`src/rtl/pill_sim_pkg.sv`:
```
// Shared types and constants for the pill feeder plant model.
// Holds the dispense/conveyor state encodings and the common timer width.
package pill_sim_pkg;

    localparam int MS_PER_S = 1000;
    localparam int TMR_W    = 11;

    typedef enum logic [1:0] {
        D_IDLE = 2'd0,
        D_HIGH = 2'd1,
        D_LOW  = 2'd2
    } d_state_e;

    typedef enum logic [1:0] {
        C_IN_PLACE = 2'd0,
        C_MOVING   = 2'd1,
        C_STALLED  = 2'd2
    } c_state_e;

endpackage

```
`src/rtl/ms_down_timer.sv`:
```
// Millisecond down-counter used for the hopper pulse and the conveyor travel.
// Load wins over hold; the count parks at zero once it gets there.
module ms_down_timer
    import pill_sim_pkg::*;
(
    input  logic             clk,
    input  logic             rst,
    input  logic             load,
    input  logic [TMR_W-1:0] load_val,
    input  logic             hold,
    output logic [TMR_W-1:0] count,
    output logic             zero
);

    logic [TMR_W-1:0] count_q;
    logic [TMR_W-1:0] count_d;

    always_comb begin
        count_d = count_q;
        if (load) begin
            count_d = load_val;
        end else if (!hold && (count_q != '0)) begin
            count_d = count_q - TMR_W'(1);
        end
    end

    always_ff @(posedge clk or posedge rst) begin
        if (rst) begin
            count_q <= '0;
        end else begin
            count_q <= count_d;
        end
    end

    assign count = count_q;
    assign zero  = (count_q == '0);

endmodule

```
`src/rtl/pill_feeder_sim.sv`:
```
// Plant model for the bottling controller: hopper pill pulses, conveyor travel/stall, stock and spills.
// Optional macro FEEDER_JAM_INJECT_EN adds a jam_inject input that freezes the hopper high phase.
module pill_feeder_sim
    import pill_sim_pkg::*;
#(
    parameter int PILL_PERIOD_MS = 1000,
    parameter int PULSE_HI_MS    = 500,
    parameter int MOVE_MS        = 1500,
    parameter int STOCK_MAX      = 999,
    parameter int STOCK_W        = 10
) (
    input  logic               clk_1khz,
    input  logic               switch_clr,
    input  logic               feed_en,
    input  logic               bottle_switch_req,
    input  logic               refill,
    input  logic               simu_hopper_stop,
    input  logic               simu_hopper_add,
    input  logic               simu_conveyor_stop,
`ifdef FEEDER_JAM_INJECT_EN
    input  logic               jam_inject,
`endif
    output logic               hopper_level,
    output logic               conveyor_signal,
    output logic               bottle_in_place,
    output logic [STOCK_W-1:0] stock,
    output logic               stock_empty,
    output logic [7:0]         spill_cnt
);

    // The low load is one short because the D_IDLE decision cycle completes the pill period.
    localparam int LO_MS = PILL_PERIOD_MS - PULSE_HI_MS - 1;
    localparam logic [TMR_W-1:0] HI_LOAD   = TMR_W'(PULSE_HI_MS);
    localparam logic [TMR_W-1:0] LO_LOAD   = TMR_W'(LO_MS);
    localparam logic [TMR_W-1:0] MOVE_LOAD = TMR_W'(MOVE_MS);
    localparam logic [STOCK_W-1:0] STOCK_FULL = STOCK_W'(STOCK_MAX);

    if (PULSE_HI_MS < 1 || LO_MS < 1 || MOVE_MS < 1) begin : g_bad_zero_load
        $error("pill_feeder_sim: a timer load would be zero");
    end
    if (PULSE_HI_MS > 2 * MS_PER_S || LO_MS > 2 * MS_PER_S || MOVE_MS > 2 * MS_PER_S) begin : g_bad_long_load
        $error("pill_feeder_sim: timer loads are limited to two seconds");
    end
    if ((64'd1 << STOCK_W) <= 64'(STOCK_MAX)) begin : g_bad_stock_w
        $error("pill_feeder_sim: STOCK_W too narrow for STOCK_MAX");
    end

    logic add_meta_q,  add_meta_d;
    logic add_s_q,     add_s_d;
    logic add_prev_q,  add_prev_d;
    logic stop_meta_q, stop_meta_d;
    logic stop_s_q,    stop_s_d;
    logic add_edge;

    d_state_e            d_state_q, d_state_d;
    c_state_e            c_state_q, c_state_d;
    logic [STOCK_W-1:0]  stock_q,   stock_d;
    logic [7:0]          spill_q,   spill_d;

    logic                pulse_load;
    logic [TMR_W-1:0]    pulse_load_val;
    logic                pulse_hold;
    logic [TMR_W-1:0]    pulse_cnt;
    logic                pulse_zero;
    logic                pulse_last;
    logic                drop_start;

    logic                move_load;
    logic                move_hold;
    logic [TMR_W-1:0]    move_cnt;
    logic                move_zero;
    logic                move_last;

    always_comb begin
        add_meta_d  = simu_hopper_add;
        add_s_d     = add_meta_q;
        add_prev_d  = add_s_q;
        stop_meta_d = simu_conveyor_stop;
        stop_s_d    = stop_meta_q;
    end

    assign add_edge = add_s_q & ~add_prev_q;

`ifdef FEEDER_JAM_INJECT_EN
    assign pulse_hold = (d_state_q == D_HIGH) & jam_inject;
`else
    assign pulse_hold = 1'b0;
`endif
    assign move_hold  = stop_s_q;

    // A timer found already at zero also counts as expired so a state can never hang on it.
    assign pulse_last = ~pulse_hold & ((pulse_cnt == TMR_W'(1)) | pulse_zero);
    assign move_last  = ~move_hold  & ((move_cnt  == TMR_W'(1)) | move_zero);

    always_comb begin
        d_state_d      = d_state_q;
        pulse_load     = 1'b0;
        pulse_load_val = HI_LOAD;
        drop_start     = 1'b0;
        case (d_state_q)
            D_IDLE: begin
                if (add_edge || (feed_en && !simu_hopper_stop && !stock_empty)) begin
                    d_state_d  = D_HIGH;
                    pulse_load = 1'b1;
                    drop_start = 1'b1;
                end
            end
            D_HIGH: begin
                if (pulse_last) begin
                    d_state_d      = D_LOW;
                    pulse_load     = 1'b1;
                    pulse_load_val = LO_LOAD;
                end
            end
            D_LOW: begin
                if (pulse_last) begin
                    d_state_d = D_IDLE;
                end
            end
            default: d_state_d = D_IDLE;
        endcase
    end

    // Refill overrides a drop on the same cycle; a drop with no stock never wraps.
    always_comb begin
        stock_d = stock_q;
        spill_d = spill_q;
        if (drop_start && (stock_q != '0)) begin
            stock_d = stock_q - STOCK_W'(1);
        end
        if (refill) begin
            stock_d = STOCK_FULL;
        end
        if (drop_start && !bottle_in_place && (spill_q != 8'hFF)) begin
            spill_d = spill_q + 8'd1;
        end
    end

    always_comb begin
        c_state_d = c_state_q;
        move_load = 1'b0;
        case (c_state_q)
            C_IN_PLACE: begin
                if (bottle_switch_req) begin
                    c_state_d = C_MOVING;
                    move_load = 1'b1;
                end
            end
            C_MOVING: begin
                if (stop_s_q) begin
                    c_state_d = C_STALLED;
                end else if (move_last) begin
                    c_state_d = C_IN_PLACE;
                end
            end
            C_STALLED: begin
                if (!stop_s_q) begin
                    c_state_d = C_MOVING;
                end
            end
            default: c_state_d = C_IN_PLACE;
        endcase
    end

    always_ff @(posedge clk_1khz or posedge switch_clr) begin
        if (switch_clr) begin
            add_meta_q  <= 1'b0;
            add_s_q     <= 1'b0;
            add_prev_q  <= 1'b0;
            stop_meta_q <= 1'b0;
            stop_s_q    <= 1'b0;
            d_state_q   <= D_IDLE;
            c_state_q   <= C_IN_PLACE;
            stock_q     <= STOCK_FULL;
            spill_q     <= 8'd0;
        end else begin
            add_meta_q  <= add_meta_d;
            add_s_q     <= add_s_d;
            add_prev_q  <= add_prev_d;
            stop_meta_q <= stop_meta_d;
            stop_s_q    <= stop_s_d;
            d_state_q   <= d_state_d;
            c_state_q   <= c_state_d;
            stock_q     <= stock_d;
            spill_q     <= spill_d;
        end
    end

    ms_down_timer u_pulse_tmr (
        .clk      (clk_1khz),
        .rst      (switch_clr),
        .load     (pulse_load),
        .load_val (pulse_load_val),
        .hold     (pulse_hold),
        .count    (pulse_cnt),
        .zero     (pulse_zero)
    );

    ms_down_timer u_move_tmr (
        .clk      (clk_1khz),
        .rst      (switch_clr),
        .load     (move_load),
        .load_val (MOVE_LOAD),
        .hold     (move_hold),
        .count    (move_cnt),
        .zero     (move_zero)
    );

    assign hopper_level    = (d_state_q == D_HIGH);
    assign bottle_in_place = (c_state_q == C_IN_PLACE);
    assign conveyor_signal = ~stop_s_q & (c_state_q != C_STALLED);
    assign stock           = stock_q;
    assign stock_empty     = (stock_q == '0);
    assign spill_cnt       = spill_q;

endmodule
```
`config.mk`:
```
export PLATFORM = ihp-sg13g2
export DESIGN_NAME = pill_feeder_sim
export DESIGN_NICKNAME = d
export VERILOG_FILES = /design/src/rtl/pill_sim_pkg.sv /design/src/rtl/ms_down_timer.sv /design/src/rtl/pill_feeder_sim.sv
export SDC_FILE = /design/constraint.sdc
export NUM_CORES = 1
export LEC_CHECK = 0
export BUFFER_PORTS_ARGS = -buffer_cell sg13g2_buf_2
export CAP_MARGIN = 10
export CORE_MARGIN = 17
export CORE_UTILIZATION = 61
export DETAILED_ROUTE_END_ITERATION = 8
export PLACE_DENSITY = 0.86
export SLEW_MARGIN = 20
export SYNTH_ARGS = -nofsm -noshare
export SYNTH_HDL_FRONTEND = slang
export SYNTH_SLANG_ARGS = --single-unit
```
`constraint.sdc`:
```
create_clock -name clk_1khz -period 2.9 [get_ports clk_1khz]
set_input_delay 0.435 -clock clk_1khz [delete_from_list [all_inputs] [get_ports clk_1khz]]
set_output_delay 0.435 -clock clk_1khz [all_outputs]
set_load 0.1 [all_outputs]
```
==> results of run 1 <==
==> critical path, stage by stage (launching register included) <==
cell and delay [ns]:
dfrbpq_1 0.22, nand3_1 0.26, nor4_2 0.23, buf_2 0.27
==> cell usage in the layout, fill, tap and decap left out, drive strengths merged <==
| cell type | count |
|---|---|
| dfrbpq | 49 |
| buf | 47 |
| nor2 | 24 |
| inv | 23 |
| nand2 | 20 |
| xnor2 | 15 |
| nor3 | 15 |
| nor4 | 14 |
| o21ai | 12 |
| nand3 | 11 |
| a21oi | 9 |
| nand2b | 7 |
| nor2b | 7 |
| and2 | 5 |
| xor2 | 5 |
| a21o | 4 |
| or3 | 3 |
| or4 | 3 |
| or2 | 3 |
| and3 | 3 |
| mux2 | 3 |
| nand3b | 2 |
| and4 | 2 |
| nand4 | 1 |
==> routing by layer <==
metal	global-route usage	vias to the layer above	wire (um)
Metal5	0	-	0
Metal4	0	0	71
Metal3	0.1004	14	2644
Metal2	0.1692	733	3488
Metal1	-	944	-
==> kinds of logic (layout without fill, tap and decap cells) <==
| kind of cell | after synthesis | in the layout |
|---|---|---|
| xor gates and xnor gates | 20 | 20 |
| AOI/OAI and AO/OA | 25 | 25 |
| muxes | 3 | 3 |
| DFF | 49 | 49 |
| buffers and inverters | 21 | 70 |
| and+or+nand+nor | 120 | 120 |
==> Yosys cell counts (all sizes together) (7+ instances only) <==
cell type,count,share of area
dfrbpq,49,0.57
nor2,24,0.041
nand2,20,0.034
inv,16,0.021
nor3,15,0.034
xnor2,15,0.051
nor4,14,0.038
o21ai,12,0.026
nand3,11,0.023
a21oi,9,0.022
nand2b,7,0.015
nor2b,7,0.017
==> stage by stage <==
step / hold WS, ns / worst slack [ns] / total power [mW] / utilization / area [um^2]
2_1_floorplan: 0.1836 / 0.9899 / 1.488 / - / 4248
3_3_place_gp: 0.1837 / 1.471 / 1.571 / 0.6873 / 4531
3_5_place_dp: 0.1898 / 1.416 / 1.581 / 0.6873 / 4531
4_1_cts: 0.1984 / 1.233 / 1.849 / 0.7129 / 4699
5_1_grt: 0.2020 / 1.114 / 1.918 / 0.7129 / 4699
6_report: 0.1974 / 1.252 / 1.840 / 0.7129 / 4699
==> flip-flops by register name, summed over array words and instances (netlist names) <==
name               cells
add_prev_q             1
stop_meta_q            1
move_hold              1
u_move_tmr.count      11
add_prev_d             1
stock                 10
u_pulse_tmr.count     11
spill_cnt              8
c_state_q              2
add_meta_q             1
d_state_q              2
==> power groups by stage <==
stage | Clock, mW | Combinational, mW | Sequential, mW
after floorplan | 0 | 0.224 | 1.26
after global placement | 0 | 0.416 | 1.16
after detailed placement | 0 | 0.422 | 1.16
after CTS | 0.278 | 0.425 | 1.15
after global routing | 0.306 | 0.451 | 1.16
final | 0.270 | 0.422 | 1.15
==> cell type report <==
| class | instances | area, um^2 | area share |
|---|---|---|---|
| sequential | 49 | 2400 | 0.5108 |
| inverter | 16 | 87.09 | 0.01853 |
| multi-input combinational | 168 | 1715 | 0.3649 |
| clock buffer | 9 | 130.6 | 0.02780 |
| clock inverter | 7 | 38.10 | 0.008108 |
| timing repair buffer | 38 | 328.4 | 0.06988 |
==> worst paths after layout <==
kind / startpoint / to / depth (start not counted)
worst max-delay path: stock[2] / stock_empty / 3
worst min-delay path: add_meta_q / add_prev_d / 0
worst max register to register: u_pulse_tmr.count[5] / u_pulse_tmr.count[10] / 5
worst min register to register: add_meta_q / add_prev_d / 0
max in group asynchronous: switch_clr / add_meta_q / 4
min in group asynchronous: switch_clr / u_pulse_tmr.count[1] / 2
==> impl_metrics.toml, run 1 <==
[floorplanning]
fp-row-count = 21
core-area_um2 = 6592
die_area_um2 = 13790
die_height_um = 117.4
tapCellCount = 0
start_util = 0.6444
io_pins = 30
die_w_um = 117.4

[placed_design]
dp_hpwl_mm = 4.683
place.gp.congestion = 0.4881
place_inst = 271
port_buffers = 29

[grt]
grt_pass1_vias = 1741
grt_max_degree = 9
grt_overflow_total = 0
grt_first_pass_wirelength_mm = 10.16
grt.total_usage = 0.06524
antenna_found_initial = 0

[clock_network]
insertion_delay_ns = 0.23
cts_resized = 0
clkTransAtPathRegs_ns = 0.05
cts_setup_buffers = 0
hold_buffers = 0
cts.sinks = 49
cts_buffers = 9
h-tree-depth = 3
cts_root_buf = "buf_4"
cts_tree = "done"
cts_buffer_depth = 2

[setup_path]
crit_arrival_ns = 1.21
critPathCaptureType = "primary output"
cp-start-kind = "flop"
cp_max_fo = 6
r2r_slack_ns = 1.59
crit_type = "reg -> out"
cp.required_ns = 2.47

[detailed_routing]
drcViolationCount = 0
viasPerCell = 5.892
drt_iter0_markers = 76
drtPass1Iterations = 3
vias = 1691
drt-wirelength-per-cell_um = 21.62
postRouteAntennaNets = 0
routed_wl_mm = 6.204

[pwr]
p_seq_frac = 0.624
p_int_mw = 1.320
power_density_nw_per_um2 = 391.5
p_sw_frac = 0.2821
clock_power_share = 0.147
pwr-share-comb = 0.229
leakagePower_nw = 141.7
switchingPower_uw = 519.1
vdd_ir_drop_max_mv = 4.981

[synthesis]
synthFlopType = "dfrbpq_1"
synth_area_um2 = 4248
synth_compound_area_frac = 0.05938
synth_fp_nets = 246
seq_area_frac_synth = 0.5651
synth-xor-area-share = 0.06835
yosysUniqueCellTypes = 30
syn_inst = 238
synthMuxAreaShare = 0.01282
synth_comb_area_leader = "simple AND/OR/NAND/NOR gates"
syn_area_per_cell_um2 = 17.85
synthSimpleGateAreaFrac = 0.2631
ys_ff_latch = 49
ys_warn_count = 1

[sta]
rsz0062_at_grt = "no"
drv_fanout = 0
hold_viol_final = 0
fin_setup_tns_ns = 0
period_share = 0.5682
final-max-slew-violation-count = 0
min_period_ns = 1.648
fmax_mhz = 606.9
tightest_slew_ns = 0.3821
setup_viol = 0
fin_skew_ns = 0.006488
relSlewSlack = 0.8476

[finish]
area_delta_synth_final_pct = 10.64
final_cells = 287
nFillCells = 300
antenna_cells = 0
final_nets = 290
layout-drive-gt1-share = 0.1533

[status]
status = "finished, final reports clean"

[worst_hold_path]
min_path_type = "reg -> reg"

[flow_run]
maxCapViolCount = 0
Note: power is estimated with default switching activity, not from simulation.
==> inputs of run 2 (changes only) <==
Settings changed: ABC_AREA set to 1, CORE_UTILIZATION 61 to 58, PLACE_DENSITY 0.86 to 0.82.
Clock period 2.9 ns to 1.55 ns, I/O delays scaled along.
==> run 2 against run 1 <==
Against the previous run:
- final area up 7.1%
- clock skew fell by 0.00069 ns
- total power rose by 43%
- utilization fell by 1.7 points
- flip-flop and latch count unchanged
- clock power grew 90%
- critical path type unchanged
==> impl_metrics.toml, run 2 <==
[clock_network]
insertion_delay_ns = 0.24
cts_tree = "done"
cts_buffers = 9
h-tree-depth = 3
cts_root_buf = "buf_4"
clkTransAtPathRegs_ns = 0.05
cts_buffer_depth = 2
cts.sinks = 49

[setup_path]
cp_max_fo = 4
cpPeakStageDelay_ns = 0.21
critPathCaptureType = "primary output"
crit_type = "reg -> out"
cp.required_ns = 1.32
worst_path_max_delay_cell = "dfrbpq_2"
path_cells = "nand2_2 > nor3_2 > nand3_1 > nor3_2 > nand3_1 > inv_2 > buf_16"
crit_arrival_ns = 1.25
cp-start-kind = "flop"

[sta]
fmax_mhz = 674.0
tightest_slew_ns = 0.2737
setup_viol = 0
drv_fanout = 0
fin_setup_tns_ns = 0
fin_skew_ns = 0.005803
fin_ws_ns = 0.06634
relSlewSlack = 0.8908
final-max-slew-violation-count = 0
hold_viol_final = 0
rsz0062_at_grt = "yes"
min_period_ns = 1.484
period_share = 0.9572

[pwr]
p_seq_frac = 0.685
power_density_nw_per_um2 = 522.5
vdd_ir_drop_max_mv = 3.680
leakagePower_nw = 164.6
p_int_mw = 2.082
p_sw_frac = 0.2080
clock_power_share = 0.195
power_mw = 2.629
switchingPower_uw = 546.8
pwr-share-comb = 0.120

[placed_design]
place_inst = 325
port_buffers = 29
place.gp.congestion = 0.4791
place_worst_setup_slack_ns = 0.06928
dp_hpwl_mm = 5.281

[grt]
use_metal2 = 0.1793
metal3_usage = 0.1057
grt_first_pass_wirelength_mm = 11.17
top_usage_layer = "Metal2"
grt_pass1_vias = 1946
grt.total_usage = 0.06911
grt_overflow_total = 0
grt_max_degree = 9
antenna_found_initial = 0
use_metal4 = 0

[synthesis]
ys_warn_count = 1
synth.most_common_cell = "dfrbpq_1"
yosysTopAreaCell = "dfrbpq_1"
synthTopCellsByCount = "49 x dfrbpq_1, 47 x nand2_1, 44 x inv_1, 22 x nor2_1, 22 x o21ai_1"
syn_inst = 285
seq_area_frac_synth = 0.5429
netlist.area_leader.share = 0.5429
synth_fp_nets = 293
synth_area_leaders = "dfrbpq_1 54%, nand2_1 7.7%, inv_1 5.4%"
syn_area_per_cell_um2 = 15.51
yosysUniqueCellTypes = 27
synthFlopType = "dfrbpq_1"
ys_ff_latch = 49
synth_area_um2 = 4422

[worst_hold_path]
min_path_type = "in -> reg"

[floorplanning]
die_w_um = 121.3
die_area_um2 = 14720
die_height_um = 121.3
io_pins = 30
start_util = 0.6120
tapCellCount = 0
fp-row-count = 22
core-area_um2 = 7225

[detailed_routing]
vias = 1979
postRouteAntennaNets = 0
drtPass1Iterations = 4
routed_wl_mm = 6.920
viasPerCell = 5.687
drt-wirelength-per-cell_um = 19.89
drcViolationCount = 0
drt_iter0_markers = 76

[finish]
area_delta_synth_final_pct = 13.79
final_common_cell = "inv_1"
layout-drive-gt1-share = 0.1868
final_cell_mix = "50 x inv_1, 47 x nand2_1, 45 x dfrbpq_1"
final_cells = 348
antenna_cells = 0
final_nets = 351

[flow_run]
maxCapViolCount = 0

[status]
status = "finished, final reports clean"
run 2: cell types whose count changed in the layout (fill, tap and decap cells not counted), moves of 6 or more:
cell | previous run | this run
a21oi_1 | 7 | 13
buf_1 | 9 | 19
inv_1 | 23 | 50
nand2_1 | 20 | 47
nand2_2 | 0 | 7
nand3_1 | 11 | 21
nor4_1 | 13 | 2
o21ai_1 | 12 | 22
xnor2_1 | 15 | 9
run 2: through the flow:
| stage | area [um^2] | hold slack (ns) | utilization |
|---|---|---|---|
| after floorplan | 4431 | 0.1836 | - |
| after global placement | 4757 | 0.1848 | 0.6585 |
| after detailed placement | 4757 | 0.1930 | 0.6585 |
| after CTS | 4932 | 0.07277 | 0.6826 |
| after global routing | 5031 | 0.04955 | 0.6964 |
| final | 5031 | 0.07964 | 0.6964 |
run 2: power by group through the flow:
stage               sequential [mW]  clock (mW)  combinational (mW)
finish                         1.80       0.513               0.315
global route                   1.81       0.566               0.349
CTS                            1.80       0.523               0.316
detailed placement             1.82           0               0.313
global placement               1.82           0               0.307
floorplan                      1.81           0               0.248
run 2: cell type report:
class | instances | area [um^2]
fillers | 341 | 2194
clock inverters | 7 | 38.10
flip-flops and latches | 49 | 2408
clock buffers | 9 | 130.6
repair buffers | 49 | 451.8
multi-input cells | 187 | 1736
inverters | 47 | 266.7
run 2: worst max-delay path, delay by kind of cell, from the launching register on:
family / cells / cell delay [ns]
buffers and inverters: 2 / 0.19
DFF: 1 / 0.21
and+or+nand+nor: 5 / 0.61
run 2: per-layer routing:
layer | wire (um) | vias to the layer above
Metal1 | - | 1076
Metal2 | 3871 | 877
Metal3 | 2977 | 26
Metal4 | 71 | 0
Metal5 | 0 | -
run 2: kinds of logic (layout without fill, tap and decap cells):
group	Yosys count	after routing	synth area share
and+or+nand+nor	136	136	0.2667
xor gates and xnor gates	13	13	0.04268
buffers and inverters	49	112	0.06689
AOI/OAI and AO/OA	38	38	0.08083
DFF	49	49	0.5429
run 2: worst paths after layout:
path / depth (start not counted) / end / start / slack (ns)
setup / recovery: 7 / stock_empty / stock[0] / 0.07
hold / removal: 1 / stop_meta_q / simu_conveyor_stop / 0.08
setup reg to reg: 11 / stock[2] / stock[0] / 0.11
hold reg to reg: 0 / add_prev_d / add_meta_q / 0.21
max in group asynchronous: 4 / u_pulse_tmr.count[5] / switch_clr / 0.77
min in group asynchronous: 2 / u_move_tmr.count[6] / switch_clr / 0.26
run 2: timing repair:
item / in CTS / in global routing
setup endpoints to repair: 1 / 14
hold buffers: 0 / 0
cloned: 0 / 0
setup buffers: 0 / 7
gates resized for setup: 1 / 8
pin swaps: 0 / 4
==> inputs of run 3 (changes only) <==
Settings changed: CORE_UTILIZATION 58 to 61, PLACE_DENSITY 0.82 to 0.85.
Clock period 1.55 ns to 1.9 ns, I/O delays scaled along.
==> run 3 against run 2 <==
Against the previous run:
- sequential share of layout area up 1.2 points
- cell count down 2.9%
- final area down 2.7%
- combinational power down 20%
- hold slack better by 0.065 ns
==> impl_metrics.toml, run 3 (same netlist as run 2, synthesis figures left out) <==
[status]
status = "finished, final reports clean"

[sta]
min_period_ns = 1.694
relSlewSlack = 0.8790
fin_setup_tns_ns = 0
fin_ws_ns = 0.2064
hold_viol_final = 0
final-max-slew-violation-count = 0
rsz0062_at_grt = "no"
period_share = 0.8913
drv_fanout = 0
fin_skew_ns = 0.005182
fmax_mhz = 590.5
tightest_slew_ns = 0.3034
setup_viol = 0

[detailed_routing]
postRouteAntennaNets = 0
drtPass1Iterations = 4
dr_wl_metal3_mm = 2.863
vias = 1900
viasPerCell = 5.621
routed_wl_mm = 6.828
drcViolationCount = 0
wl_metal4_um = 114
drt-wirelength-per-cell_um = 20.20
wl_metal2_mm = 3.851
drt_iter0_markers = 156

[flow_run]
maxCapViolCount = 0

[placed_design]
place.gp.congestion = 0.4858
port_buffers = 29
place_worst_setup_slack_ns = 0.3523
dp_hpwl_mm = 5.236
placed_area_um2 = 4727

[setup_path]
r2r_slack_ns = 0.34
reg2reg_depth = 11
crit_arrival_ns = 1.41
crit-reg2reg-launch = "stock[1]"
cp_max_fo = 4
r2r-end = "spill_cnt[0]"
cpPeakStageDelay_ns = 0.22
cp.required_ns = 1.62
worst_path_max_delay_cell = "dfrbpq_1"
cp-start-kind = "flop"
path_cells = "nand2_2 > nor3_2 > nand3_1 > nor3_2 > nand3_1 > inv_1 > buf_2"
crit_type = "reg -> out"
critPathCaptureType = "primary output"

[grt]
grt_max_degree = 9
grt.total_usage = 0.07062
grt_pass1_vias = 1913
antenna_found_initial = 0
grt_first_pass_wirelength_mm = 11.25
grt_overflow_total = 0

[pwr]
vdd_ir_drop_max_mv = 2.788
p_int_mw = 1.696
power_density_nw_per_um2 = 435.3
p_seq_frac = 0.690
pwr-share-comb = 0.119
p_sw_frac = 0.2038
leakagePower_nw = 158.0
clock_power_share = 0.192
switchingPower_uw = 434.3

[floorplanning]
start_util = 0.6294
tapCellCount = 0
fp-row-count = 22
die_area_um2 = 14190
die_w_um = 119.1
die_height_um = 119.1
core-area_um2 = 7025
io_pins = 30

[worst_hold_path]
min_to = "add_meta_q"
hp-start = "simu_hopper_add"
holdPathStages = 1
min_path_type = "in -> reg"

[finish]
nFillCells = 337
final_nets = 341
final_cell_mix = "51 x inv_1, 49 x dfrbpq_1, 47 x nand2_1"
finish.utilization = 0.6968
final_cell_area_um2 = 4895
antenna_cells = 0
layout-drive-gt1-share = 0.1657
final_common_cell = "inv_1"
area_delta_synth_final_pct = 10.71

[clock_network]
cts_buffer_depth = 2
hold_buffers = 0
cts_root_buf = "buf_4"
cts_buffers = 9
cts_resized = 0
h-tree-depth = 3
cts.sinks = 49
cts_tree = "done"
clkTransAtPathRegs_ns = 0.05
insertion_delay_ns = 0.23
cts_setup_buffers = 0
-- run 3: changes by cell type in the layout (fill, tap and decap cells not counted) --
cell,change
buf_2,+1
buf_16,-1
dfrbpq_2,-4
nor2_1,+3
nor2_2,-3
inv_2,-1
buf_4,-1
inv_1,+1
buf_1,-9
dfrbpq_1,+4
-- run 3: layer usage --
layer | vias up | part of all wire | GRT usage
Metal3 | 27 | 0.42 | 0.1040
Metal5 | - | 0 | 0
Metal4 | 0 | 0.017 | 0
Metal2 | 818 | 0.56 | 0.1889
Metal1 | 1055 | - | -
-- run 3: how the worst max path moves through the flow --
stage,cells past startpoint,from,to,slack (ns)
finish,7,stock[1],stock_empty,0.21
global route,7,stock[1],stock_empty,0.07
CTS,7,stock[1],stock_empty,0.21
detailed placement,11,stock[1],spill_cnt[4],0.35
global placement,11,stock[1],spill_cnt[0],0.47
floorplan,10,spill_cnt[0],spill_cnt[0],0.26
-- run 3: stage by stage --
step           cells  hold WS [ns]  power, mW
2_1_floorplan    285        0.1836      1.680
3_3_place_gp     322        0.1894      1.729
3_5_place_dp     322        0.1871      1.737
4_1_cts          338        0.1353      2.143
5_1_grt          338        0.1167      2.212
6_report         338        0.1442      2.131
-- run 3: power by group through the flow --
| stage | Sequential (mW) | Combinational (mW) | Clock [mW] |
|---|---|---|---|
| global route | 1.47 | 0.280 | 0.458 |
| global placement | 1.48 | 0.245 | 0 |
| detailed placement | 1.49 | 0.251 | 0 |
| floorplan | 1.48 | 0.202 | 0 |
| CTS | 1.47 | 0.254 | 0.420 |
| finish | 1.47 | 0.253 | 0.409 |
-- run 3: layout make-up --
cell class	instances	area [um^2]	share of cell area
clock inverters	7	38.10	0.007784
clock buffers	9	130.6	0.02669
repair buffers	39	335.7	0.06857
multi-input cells	187	1725	0.3525
inverters	47	264.9	0.05411
flip-flops and latches	49	2400	0.4904
-- run 3: worst max-delay path: cells and delay by family, from the launching register on --
family                 cells  cell delay (ns)
buffers and inverters      2             0.28
flip-flops                 1             0.22
AND/OR/NAND/NOR            5             0.69
